File: src/rtl/count_ctrl.sv
// Start-button countdown controller: synchronizes and debounces a push-button,
// then counts 5..0 at one digit per prescaler tick, holds at 0, and returns to idle.
module count_ctrl #(
    parameter int TICK_DIV   = 1000,
    parameter int DEB_CYC    = 20,
    parameter int HOLD_TICKS = 3
) (
    input  logic       clk,
    input  logic       rst,
    input  logic       st,
    output logic [2:0] num,
    output logic       running,
    output logic       done
);

    localparam int PW = (TICK_DIV > 1) ? $clog2(TICK_DIV) : 1;
    localparam int DW = (DEB_CYC > 1) ? $clog2(DEB_CYC + 1) : 1;
    localparam int HW = (HOLD_TICKS > 1) ? $clog2(HOLD_TICKS + 1) : 1;

    localparam logic [2:0] NUM_IDLE  = 3'd6;
    localparam logic [2:0] NUM_START = 3'd5;

    typedef enum logic [1:0] {
        IDLE  = 2'd0,
        COUNT = 2'd1,
        HOLD  = 2'd2
    } state_t;

    // ------------------------------------------------------------------
    // Button front end: synchronizer, debouncer, rising-edge press pulse
    // ------------------------------------------------------------------
    logic [1:0]    sync_q;
    logic [1:0]    sync_vld;
    logic          st_s;
    logic [DW-1:0] deb_cnt;
    logic          deb;
    logic          deb_prev;
    logic          armed;
    logic          press;

    assign st_s = sync_q[1];

    // NOTE: every clocked process uses non-blocking assignments so all flops
    // sample the pre-edge values, independent of process ordering.
    always_ff @(posedge clk or posedge rst) begin
        if (rst) begin
            sync_q   <= '0;
            sync_vld <= '0;
        end else begin
            sync_q   <= {sync_q[0], st};
            sync_vld <= {sync_vld[0], 1'b1};
        end
    end

    always_ff @(posedge clk or posedge rst) begin
        if (rst) begin
            deb_cnt <= '0;
            deb     <= 1'b0;
        end else if (st_s == deb) begin
            deb_cnt <= '0;
        end else if (deb_cnt == DW'(DEB_CYC - 1)) begin
            deb     <= st_s;
            deb_cnt <= '0;
        end else begin
            deb_cnt <= deb_cnt + DW'(1);
        end
    end

    // armed is set only once a real (post-reset) low level has been seen, so a
    // button held through reset cannot masquerade as a fresh press.
    always_ff @(posedge clk or posedge rst) begin
        if (rst) begin
            deb_prev <= 1'b0;
            armed    <= 1'b0;
            press    <= 1'b0;
        end else begin
            deb_prev <= deb;
            armed    <= armed | (sync_vld[1] & ~st_s & ~deb);
            press    <= deb & ~deb_prev & armed;
        end
    end

    // ------------------------------------------------------------------
    // Countdown FSM with prescaler and hold counter
    // ------------------------------------------------------------------
    state_t        state;
    state_t        state_nx;
    logic [2:0]    num_nx;
    logic          running_nx;
    logic          done_nx;
    logic [PW-1:0] pre_cnt;
    logic [PW-1:0] pre_nx;
    logic [HW-1:0] hold_cnt;
    logic [HW-1:0] hold_nx;
    logic          tick;

    assign tick = (state != IDLE) && (pre_cnt == PW'(TICK_DIV - 1));

    // NOTE: every signal driven here gets a default first, so no path through
    // the case statement can leave one unassigned and infer a latch.
    always_comb begin
        state_nx   = state;
        num_nx     = num;
        running_nx = running;
        done_nx    = 1'b0;
        pre_nx     = tick ? '0 : pre_cnt + PW'(1);
        hold_nx    = hold_cnt;

        case (state)
            IDLE: begin
                num_nx     = NUM_IDLE;
                running_nx = 1'b0;
                pre_nx     = '0;
                if (press) begin
                    state_nx   = COUNT;
                    num_nx     = NUM_START;
                    running_nx = 1'b1;
                end
            end

            COUNT: begin
                running_nx = 1'b1;
                if (press) begin
                    num_nx = NUM_START;
                    pre_nx = '0;
                end else if (tick) begin
                    if (num <= 3'd1) begin
                        state_nx   = HOLD;
                        num_nx     = 3'd0;
                        running_nx = 1'b0;
                        done_nx    = 1'b1;
                        hold_nx    = '0;
                    end else begin
                        num_nx = num - 3'd1;
                    end
                end
            end

            HOLD: begin
                num_nx     = 3'd0;
                running_nx = 1'b0;
                if (tick) begin
                    if (hold_cnt == HW'(HOLD_TICKS - 1)) begin
                        state_nx = IDLE;
                        num_nx   = NUM_IDLE;
                        pre_nx   = '0;
                        hold_nx  = '0;
                    end else begin
                        hold_nx = hold_cnt + HW'(1);
                    end
                end
            end

            default: begin
                state_nx   = IDLE;
                num_nx     = NUM_IDLE;
                running_nx = 1'b0;
                pre_nx     = '0;
                hold_nx    = '0;
            end
        endcase
    end

    // NOTE: reset is asynchronous, so outputs go to their idle values the
    // moment rst rises rather than waiting for the next clock edge.
    always_ff @(posedge clk or posedge rst) begin
        if (rst) begin
            state    <= IDLE;
            num      <= NUM_IDLE;
            running  <= 1'b0;
            done     <= 1'b0;
            pre_cnt  <= '0;
            hold_cnt <= '0;
        end else begin
            state    <= state_nx;
            num      <= num_nx;
            running  <= running_nx;
            done     <= done_nx;
            pre_cnt  <= pre_nx;
            hold_cnt <= hold_nx;
        end
    end

endmodule

File: config.mk
export PLATFORM = asap7
export DESIGN_NAME = count_ctrl
export DESIGN_NICKNAME = d
export VERILOG_FILES = /design/src/rtl/count_ctrl.sv
export SDC_FILE = /design/constraint.sdc
export NUM_CORES = 1
export LEC_CHECK = 0
export ABC_CLOCK_PERIOD_IN_PS = 195
export BUFFER_PORTS_ARGS = -buffer_cell BUFx3_ASAP7_75t_R
export CORE_MARGIN = 2
export CORE_UTILIZATION = 54
export CORNER = BC
export DETAILED_ROUTE_END_ITERATION = 8
export PLACE_DENSITY = 0.76
export RECOVER_POWER = 100
export SLEW_MARGIN = 0
export SYNTH_ARGS = -nofsm -noshare
export SYNTH_HDL_FRONTEND = slang
export SYNTH_SLANG_ARGS = --single-unit
File: constraint.sdc
# times in ps, capacitances in fF
create_clock -name clk -period 195 [get_ports clk]
set_input_delay 9.75 -clock clk [delete_from_list [all_inputs] [get_ports clk]]
set_output_delay 9.75 -clock clk [all_outputs]
set_load 10 [all_outputs]
==> summary.txt, run 1 <==
Status
  – Outcome: finished, final reports clean

Placed design
  – DP Wirelength: 266 um
  – Port Buf Inserts: 7
  – Final weighted congestion of routability-driven global placement: 0.497
  – Placed Instance Area: 26.8 sq um

Worst setup path
  – Worst endpoint data arrival time: 225 ps
  – Logic depth of the worst register-to-register path: 5
  – Master of the slowest instance on the critical path: DFFASRHQNx1
  – Sort of element at the end of the critical path: register
  – Cell chain of the critical path: OR4x1 > OR5x1 > AND2x2 > AO21x1 > AO221x1
  – Max Fanout on Critical Path: 6
  – Startpoint type of the worst setup path: register
  – Crit path required time: 229 ps
  – Start-to-end type of the worst setup path: register to register
  – Crit-path max cell delay: 57 ps

Floorplan
  – Chip width: 10.5 um
  – Number of placed I/O pins: 8
  – Die height: 10.5 um
  – Initial core utilization: 57.3%
  – Core ar.: 39.9 sq um
  – Area of the die: 110 sq um
  – Std cell rows: 23

Yosys
  – Yosys reg bits: 32
  – Average cell area after synthesis: 0.152 sq um
  – Post-synthesis sequential area ratio: 53.1%
  – Number of unique standard cell types used by synthesis: 25
  – Most used DFF post-synth: DFFASRHQNx1
  – Number of instances in the synthesized netlist: 150
  – Share of flip-flops with an asynchronous set or reset after synthesis: 100%
  – Combined area of all synthesized cells: 22.8 sq um
  – Warning count from the yosys run: 1

STA
  – Worst Tran Pin Value: 57.1 ps
  – Count of pins over their slew limit: 0
  – Clock skew after layout: 2.75 ps
  – Final hold slack: 5.00 ps
  – Final Hold Vio Count: 0
  – Setup repair after global routing missed its margin: false
  – Final count of negative-setup-slack endpoints: 0
  – Slew HR: 82.2%
  – Top achievable clock speed: 5240 MHz
  – Final period util: 97.9%
  – Sum Neg Setup Slack: 0 ps
  – Post-layout min period: 191 ps

Clock tree
  – Clock latency of the later-clocked register in the worst-skew pair: 37 ps
  – Clock H-tree levels: 2
  – Post-cts sizing count: 0
  – Number of buffers created by CTS: 5
  – Clock tree from TritonCTS: built
  – Clk pin slew, worst setup/hold paths: 22 ps
  – Clock root buffer: BUFx2
  – Clk sinks: 32
  – Maximum buffer depth of the clock tree: 2

Worst hold path
  – Number of cells on the worst hold path: 4
  – Classification of the worst-slack hold path: input pin to register

Route
  – Via density: 5.98
  – Starting DRT DRC Count: 33
  – Total routed wirelength: 355 um
  – Average wire length per cell after detail routing: 1.40 um
  – Detailed-route via count: 1518
  – Count of unresolved DRC violations after routing: 0
  – M2 WL: 136 um
  – Post-route antenna net violation count: 0
  – DR WL M4: 24 um
  – Detailed-routed wire length on M3: 187 um
  – Initial DRT Pass Iterations: 4

Pwr
  – Proportion of power drawn by combinational gates: 10.8%
  – Sequential share of power: 44.7%
  – Clock share of power: 44.5%
  – Leakage: 0.0141 uW
  – Power density of the placed cells: 13100 mW/mm^2
  – Switching component of the power: 113 uW
  – Sw Ratio: 31.1%
  – Max rail drop VDD: 4.25 mV
  – Internal power summed over all cells: 251 uW

Flow run
  – Number of max-cap violations: 0

Global routing
  – Pin count of the biggest net entering global routing: 18
  – Global-route wire length before repair: 607 um
  – GRT overflow: 0
  – Via count of the first global-routing pass: 1455
  – Global-route usage over all layers: 4.20%

Final layout
  – Antenna fix cells: 0
  – Layout area overhead: 21.3%
  – Fraction of final layout cells sized beyond drive strength 1: 32.2%
  – Number of fillers in the final layout: 221
  – Seq. cell area: 12.1 sq um
  – Number of nets in the layout: 210
  – Post-Layout Inst Area: 27.7 sq um
  – Area of the multi-input gates: 9.74 sq um
==> routing by layer <==
| metal | vias up | share of wire [%] | GRT usage [%] |
|---|---|---|---|
| M1 | 583 | - | - |
| M2 | 862 | 38 | 8.21 |
| M3 | 64 | 53 | 9.00 |
| M4 | 9 | 6.8 | 1.93 |
| M5 | 0 | 1.7 | 1.24 |
| M6 | 0 | 0 | 0 |
| M7 | - | 0 | 0 |
==> Yosys cell counts (2+ instances only) <==
cell	count	area share [%]
AND2x2	10	3.8
AND3x1	11	4.2
AO21x1	4	1.5
AO221x1	2	1.3
BUFx2	2	0.64
DFFASRHQNx1	32	53
INVx1	18	3.4
NAND2x1	16	6.1
NOR2x1	5	1.9
OA21x2	13	5.8
OAI21x1	2	1.0
OR2x2	8	3.1
OR3x1	5	1.9
OR4x1	5	2.2
OR5x1	4	2.0
XOR2x2	4	2.8
==> flip-flops by register name, summed over array words and instances, names as in the netlist <==
| signal | flops |
|---|---|
| press | 1 |
| hold_cnt | 2 |
| running | 1 |
| deb_prev | 1 |
| deb_cnt | 5 |
| deb | 1 |
| sync_q | 2 |
| state | 2 |
| done | 1 |
| num | 3 |
| sync_vld | 2 |
| pre_cnt | 10 |
| armed | 1 |
==> stage by stage <==
step	utilization, %	setup slack (ps)	power [uW]	cells
5_1_grt	69.5	1.26	377	254
6_report	69.5	4.15	364	254
3_3_place_gp	67.0	11.8	205	241
3_5_place_dp	67.0	10.3	206	241
2_1_floorplan	-	2.27	199	182
4_1_cts	69.8	5.99	367	254
==> critical path: cells and delay by family, from the launching register on <==
| kind | cells | cell delay, ps |
|---|---|---|
| AND/OR/NAND/NOR | 3 | 94 |
| flip-flops | 1 | 57 |
| AO/OA/AOI/OAI | 2 | 35 |
==> cell type report <==
type	instances	share of cell area (%)
Inverter	18	2.84
Clock inverter	1	0.263
Multi-Input combinational cell	97	35.1
Sequential cell	32	43.8
Timing Repair Buffer	20	5.52
Tie cell	33	5.21
Clock buffer	7	2.42
Tap cell	46	4.84
==> layout by cell type, fill, tap and decap left out, types with 2 or more instances in the layout <==
cell type     n
AND2x2       10
AND3x1       11
AO21x1        4
AO221x1       2
BUFx2        21
BUFx3         5
DFFASRHQNx1  32
INVx1        18
NAND2x1      16
NOR2x1        5
OA21x2       13
OAI21x1       2
OR2x2         8
OR3x1         5
OR4x1         5
OR5x1         4
TIEHIx1      33
XOR2x2        4
==> cell families after synthesis <==
logic type | count (synthesis) | synth area share (%)
AND/OR/NAND/NOR | 67 | 27.1
flip-flops | 32 | 53.1
AO/OA/AOI/OAI | 25 | 12.1
buffers and inverters | 20 | 4.08
XOR/XNOR | 5 | 3.51
other | 1 | 0.191
==> path summary, 6_finish.rpt <==
| path | start | endpoint | slack (ps) |
|---|---|---|---|
| min | st | sync_q[0]$_DFF_PP0_ | 5 |
| max in group asynchronous | rst | num[1]$_DFFE_PP1P_ | 142 |
| min reg2reg | sync_q[0]$_DFF_PP0_ | sync_q[1]$_DFF_PP0_ | 32 |
| max reg2reg | pre_cnt[0]$_DFF_PP0_ | num[2]$_DFFE_PP1P_ | 4 |
| max | pre_cnt[0]$_DFF_PP0_ | num[2]$_DFFE_PP1P_ | 4 |
| min in group asynchronous | rst | pre_cnt[7]$_DFF_PP0_ | 15 |
==> power groups by stage <==
stage | combinational [uW] | clock, uW | sequential, uW
after global placement | 37.5 | 0 | 167
after detailed placement | 37.9 | 0 | 168
after global routing | 41.5 | 173 | 163
final | 39.4 | 162 | 163
after floorplan | 31.9 | 0 | 167
after CTS | 40.2 | 164 | 163
==> repair_timing <==
action                                 in CTS  in global routing
endpoints found under the hold margin      33                  0
hold buffers                                5                  0
setup buffers                               0                  0
setup endpoints to repair                   0                  0
Power figures use the tool's default switching activity.
==> run 2, diff against run 1 <==
--- a/config.mk
+++ b/config.mk
@@ -5,7 +5,7 @@
 export SDC_FILE = /design/constraint.sdc
 export NUM_CORES = 1
 export LEC_CHECK = 0
-export ABC_CLOCK_PERIOD_IN_PS = 195
+export ABC_CLOCK_PERIOD_IN_PS = 157
 export BUFFER_PORTS_ARGS = -buffer_cell BUFx3_ASAP7_75t_R
 export CORE_MARGIN = 2
 export CORE_UTILIZATION = 54
==> constraint.sdc (replaced) <==
# times in ps, capacitances in fF
create_clock -name clk -period 157 [get_ports clk]
set_input_delay 7.85 -clock clk [delete_from_list [all_inputs] [get_ports clk]]
set_output_delay 7.85 -clock clk [all_outputs]
set_load 10 [all_outputs]
==> run 2 against run 1 <==
  * The flow now finishes with violations (negative setup slack)
  * Highest routed layer unchanged
  * Cell count is 12% higher
  * Sequential cell count stayed put
  * Sequential share of layout area is 4.3 points lower
  * Combinational power is 45% higher
  * Clock-buffer cell count stayed put
  * Register-to-register slack worse by 28 ps
  * First-iteration DRC count is 15% lower
  * Total power is 24% higher
==> summary.txt, run 2 (same netlist as run 1, synthesis figures left out) <==
Global routing
  – Via count of the first global-routing pass: 1479
  – M4 track utilization from global routing: 1.79%
  – Global-route usage over all layers: 4.46%
  – Global-route M2 utilization: 9.24%
  – Global-route wire length before repair: 653 um
  – Pin count of the biggest net entering global routing: 15
  – M3 Track Usage GR: 9.30%
  – Most heavily used metal layer in global routing: M3
  – GRT overflow: 0

Worst setup path
  – Sort of element at the end of the critical path: register
  – Start-to-end type of the worst setup path: register to register
  – Crit path required time: 183 ps
  – Max Fanout on Critical Path: 3
  – Startpoint type of the worst setup path: register
  – Worst endpoint data arrival time: 206 ps

Floorplan
  – Core ar.: 39.9 sq um
  – Std cell rows: 23
  – Initial core utilization: 57.3%
  – Chip width: 10.5 um
  – Die height: 10.5 um
  – Number of placed I/O pins: 8
  – Area of the die: 110 sq um

Placed design
  – Port Buf Inserts: 7
  – Worst slack at placement: -20.8 ps
  – Final weighted congestion of routability-driven global placement: 0.524
  – Instance count after placement with tap cells included: 260
  – DP Wirelength: 281 um

Final layout
  – Max reg flops: 10
  – Top Registers: pre_cnt x10, deb_cnt x5, num x3
  – Register with the highest flop count: pre_cnt
  – Layout area overhead: 34.7%
  – Leading cell type in the layout, fill and taps excluded: TIEHIx1
  – Antenna fix cells: 0
  – Number of nets in the layout: 240
  – Commonest cells after routing, fill and taps aside: 33 x TIEHIx1, 32 x DFFASRHQNx1, 32 x BUFx3
  – Fraction of final layout cells sized beyond drive strength 1: 42.0%
  – Number of non-filler instances in the completed layout: 284

Pwr
  – Max rail drop VDD: 6.56 mV
  – Power density of the placed cells: 14700 mW/mm^2
  – Clock share of power: 42.9%
  – Internal power summed over all cells: 303 uW
  – Proportion of power drawn by combinational gates: 12.6%
  – Switching component of the power: 149 uW
  – Sw Ratio: 33.0%
  – Leakage: 0.0191 uW
  – Sequential share of power: 44.5%

STA
  – Post-layout min period: 180 ps
  – Final count of negative-setup-slack endpoints: 16
  – Final period util: 115%
  – Count of pins over their slew limit: 0
  – Worst Tran Pin Value: 65.0 ps
  – Setup repair after global routing missed its margin: true
  – Sum Neg Setup Slack: -215 ps
  – Final Hold Vio Count: 0
  – Clock skew after layout: 2.92 ps
  – Slew HR: 79.7%
  – Top achievable clock speed: 5540 MHz
  – Setup ws final: -23.4 ps

Clock tree
  – Clk pin slew, worst setup/hold paths: 23 ps
  – Clock tree from TritonCTS: built
  – Clock H-tree levels: 2
  – Clk sinks: 32
  – Maximum buffer depth of the clock tree: 2
  – Clock latency of the later-clocked register in the worst-skew pair: 38 ps
  – Clock root buffer: BUFx2
  – Number of buffers created by CTS: 5

Flow run
  – Number of max-cap violations: 0

Status
  – Failing checks: negative setup slack
  – Outcome: finished with violations

Route
  – Average wire length per cell after detail routing: 1.49 um
  – Starting DRT DRC Count: 28
  – Initial DRT Pass Iterations: 2
  – Detailed-route via count: 1704
  – Via density: 6.00
  – Post-route antenna net violation count: 0
  – Count of unresolved DRC violations after routing: 0
  – Total routed wirelength: 423 um

Worst hold path
  – Classification of the worst-slack hold path: input pin to register
## run 2: worst max-delay path, stage by stage (launching register included)
cell	delay, ps
DFFASRHQNx1	50
OR5x1	39
OR3x1	24
OR2x2	19
XOR2x2	23
AND2x2	14
## run 2: final timing paths
check                                startpoint                      end  slack, ps  depth (start not counted)
max                        pre_cnt[3]$_DFF_PP0_     pre_cnt[9]$_DFF_PP0_        -23                          5
min                                          st      sync_q[0]$_DFF_PP0_          4                          4
max reg2reg                pre_cnt[3]$_DFF_PP0_     pre_cnt[9]$_DFF_PP0_        -23                          5
min reg2reg                 sync_q[0]$_DFF_PP0_      sync_q[1]$_DFF_PP0_         31                          1
max in group asynchronous                   rst     pre_cnt[5]$_DFF_PP0_         97                          5
min in group asynchronous                   rst  hold_cnt[0]$_DFFE_PP0P_          4                          4
## run 2: timing repair
item | CTS | global route
pin swaps | 20 | 13
setup buffers | 7 | 5
resized for setup | 1 | 6
hold endpoints to repair | 9 | 0
endpoints found under the setup margin | 19 | 19
gates cloned | 0 | 1
hold buffers | 5 | 0
## run 2: power by group through the flow
stage	logic [uW]	registers [uW]	clock network (uW)
after floorplan	40.5	208	0
after global placement	50.8	207	0
after detailed placement	51.3	208	0
after CTS	54.9	201	192
after global routing	59.7	202	205
final	57.2	201	194
## run 2: layer usage
metal,vias up,wire length [um]
M7,-,0
M5,0,5
M4,5,34
M1,645,-
M2,956,149
M6,0,0
M3,98,233
## run 2: area by class of cell
class,instances,area [sq um]
Fill cell,194,9.14
Sequential cell,32,12.1
Tie cell,33,1.44
Multi-Input combinational cell,98,10.1
Clock inverter,1,0.0875
Clock buffer,7,0.612
Inverter,18,0.816
Timing Repair Buffer,49,4.26
Tap cell,46,1.34
## run 2: through the flow
step	instance area [sq um]	util, %	hold WS, ps	total power, uW
finish	30.8	77.1	3.51	452
global route	30.8	77.1	1.15	466
CTS	30.0	75.2	0.728	448
detailed placement	28.4	71.3	8.11	259
global placement	28.4	71.3	8.08	258
floorplan	24.3	-	-2.12	248
==> run 3, diff against run 2 <==
--- a/config.mk
+++ b/config.mk
@@ -7,6 +7,7 @@
 export LEC_CHECK = 0
 export ABC_CLOCK_PERIOD_IN_PS = 157
 export BUFFER_PORTS_ARGS = -buffer_cell BUFx3_ASAP7_75t_R
+export CORE_ASPECT_RATIO = 0.7
 export CORE_MARGIN = 2
 export CORE_UTILIZATION = 54
 export CORNER = BC
==> run 3 against run 2 <==
  * Fmax is 0.21% lower
  * Clock power rose by 9%
  * Non-clock buffer count fell by 7
  * Highest routed layer unchanged
  * Critical path depth stayed put
  * Cell area is 3.8% lower
  * Sequential share of layout area increased by 1.6 points
  * First-iteration DRC count grew 75%
  * Sequential power hardly changed
  * Worst setup slack lost 0.38 ps
  * Clock-buffer cell count did not move
  * Core utilization fell by 2.4 points
  * Global-route usage grew 0.39 points
  * The flow still finishes with violations (negative setup slack)
==> summary.txt, run 3 (same netlist as run 1, synthesis figures left out) <==
Status
  – Outcome: finished with violations
  – Failing checks: negative setup slack

Route
  – Initial DRT Pass Iterations: 4
  – Via density: 6.25
  – Post-route antenna net violation count: 0
  – Total routed wirelength: 406 um
  – Count of unresolved DRC violations after routing: 0
  – Average wire length per cell after detail routing: 1.51 um
  – Starting DRT DRC Count: 49
  – Detailed-route via count: 1674

Worst setup path
  – Startpoint type of the worst setup path: register
  – Kind of cell adding the most delay to the critical path: simple AND/OR/NAND/NOR gates
  – Cell chain of the critical path: OR4x1 > OR5x1 > AND2x2 > AO21x1 > AO221x1
  – Number of buffer and inverter instances along the worst setup path: 0
  – Master of the slowest instance on the critical path: DFFASRHQNx1
  – Worst R2R Start: pre_cnt[0]$_DFF_PP0_
  – Worst endpoint data arrival time: 217 ps
  – Sort of element at the end of the critical path: register
  – Crit path required time: 193 ps
  – Max Fanout on Critical Path: 5
  – Crit-path max cell delay: 51 ps
  – Start-to-end type of the worst setup path: register to register
  – Crit Reg-Reg Endpoint: num[2]$_DFFE_PP1P_
  – Logic depth of the worst register-to-register path: 5
  – Worst R2R Setup Slack: -24 ps

Placed design
  – DP Wirelength: 294 um
  – Port Buf Inserts: 7
  – Final weighted congestion of routability-driven global placement: 0.577

STA
  – Sum Neg Setup Slack: -250 ps
  – Final count of negative-setup-slack endpoints: 19
  – Slew HR: 71.5%
  – Final Hold Vio Count: 0
  – Setup repair after global routing missed its margin: true
  – Count of pins over their slew limit: 0
  – Top achievable clock speed: 5530 MHz
  – Worst Tran Pin Value: 91.2 ps
  – Post-layout min period: 181 ps
  – Setup ws final: -23.8 ps
  – Clock skew after layout: 3.98 ps
  – Final period util: 115%

Final layout
  – Commonest cells after routing, fill and taps aside: 33 x TIEHIx1, 32 x DFFASRHQNx1, 27 x BUFx3
  – Register with the highest flop count: pre_cnt
  – Fraction of final layout cells sized beyond drive strength 1: 39.6%
  – Antenna fix cells: 0
  – End-of-flow core utilization: 74.7%
  – Max reg flops: 10
  – Number of nets in the layout: 232
  – Layout area overhead: 29.5%
  – Leading cell type in the layout, fill and taps excluded: TIEHIx1
  – Top Registers: pre_cnt x10, deb_cnt x5, num x3

Floorplan
  – Area of the die: 111 sq um
  – Number of placed I/O pins: 8
  – Core ar.: 39.6 sq um
  – Initial core utilization: 57.7%
  – Chip width: 11.8 um
  – Die height: 9.44 um
  – Std cell rows: 19

Clock tree
  – Clock tree from TritonCTS: built
  – Number of buffers created by CTS: 5
  – Clock H-tree levels: 2
  – Clock root buffer: BUFx2
  – Clock latency of the later-clocked register in the worst-skew pair: 39 ps
  – Clk sinks: 32
  – Maximum buffer depth of the clock tree: 2
  – Clk pin slew, worst setup/hold paths: 24 ps

Global routing
  – Global-route wire length before repair: 692 um
  – Pin count of the biggest net entering global routing: 28
  – Via count of the first global-routing pass: 1593
  – Global-route usage over all layers: 4.85%
  – GRT overflow: 0

Pwr
  – Leakage: 0.0173 uW
  – Power density of the placed cells: 15800 mW/mm^2
  – Total power of the final layout: 469 uW
  – Max rail drop VDD: 4.78 mV

Worst hold path
  – Classification of the worst-slack hold path: input pin to async pin

Flow run
  – Number of max-cap violations: 0
-- run 3: cell type report --
class                           count  area (sq um)
Clock buffer                        7         0.714
Clock inverter                      1        0.0729
Fill cell                         219          10.0
Inverter                           18         0.816
Multi-Input combinational cell     97          9.86
Sequential cell                    32          12.1
Tap cell                           38          1.11
Tie cell                           33          1.44
Timing Repair Buffer               42          3.46
-- run 3: repair_timing --
item / 4_1_cts / 5_1_grt
setup buffers: 4 / 1
gates resized for setup: 2 / 0
hold buffers: 7 / 1
cloned: 0 / 0
setup endpoints to repair: 19 / 19
hold endpoints to repair: 6 / 1
pin swaps: 11 / 10
-- run 3: worst min-delay path: stages --
cell	delay, ps
BUFx2	10
BUFx2	12
BUFx2	12
BUFx2	13
INVx1	12
-- run 3: report_power, final --
part	total [uW]	internal, uW	switching, uW
clock	212	103	109
sequential	201	195	6.20
combinational	55.0	22.8	32.2
-- run 3: worst max path at each step --
stage / slack [ps] / end / start / cells after the start
finish: -24 / num[2]$_DFFE_PP1P_ / pre_cnt[0]$_DFF_PP0_ / 5
CTS: -22 / pre_cnt[9]$_DFF_PP0_ / pre_cnt[0]$_DFF_PP0_ / 5
global placement: -24 / pre_cnt[9]$_DFF_PP0_ / pre_cnt[4]$_DFF_PP0_ / 5
floorplan: -36 / pre_cnt[9]$_DFF_PP0_ / pre_cnt[2]$_DFF_PP0_ / 5
global route: -27 / num[2]$_DFFE_PP1P_ / pre_cnt[1]$_DFF_PP0_ / 5
detailed placement: -26 / pre_cnt[9]$_DFF_PP0_ / pre_cnt[2]$_DFF_PP0_ / 5
-- run 3: per-layer routing --
layer / part of all wire, % / up-vias / GRT usage, % / routed length [um]
M7: 0 / - / 0 / 0
M6: 0 / 0 / 0 / 0
M5: 2.0 / 0 / 1.28 / 8
M4: 12 / 15 / 2.49 / 47
M3: 50 / 98 / 9.96 / 204
M2: 36 / 934 / 9.96 / 146
M1: - / 627 / - / -
-- run 3: stage by stage --
stage               cells  area (sq um)  hold slack, ps  setup slack, ps
floorplan             182          24.3           -2.12            -35.7
global placement      249          27.9            8.21            -23.6
detailed placement    249          27.9            8.13            -26.2
CTS                   267          29.6           0.371            -21.5
global route          268          29.6            7.11            -26.8
finish                268          29.6            6.66            -23.8
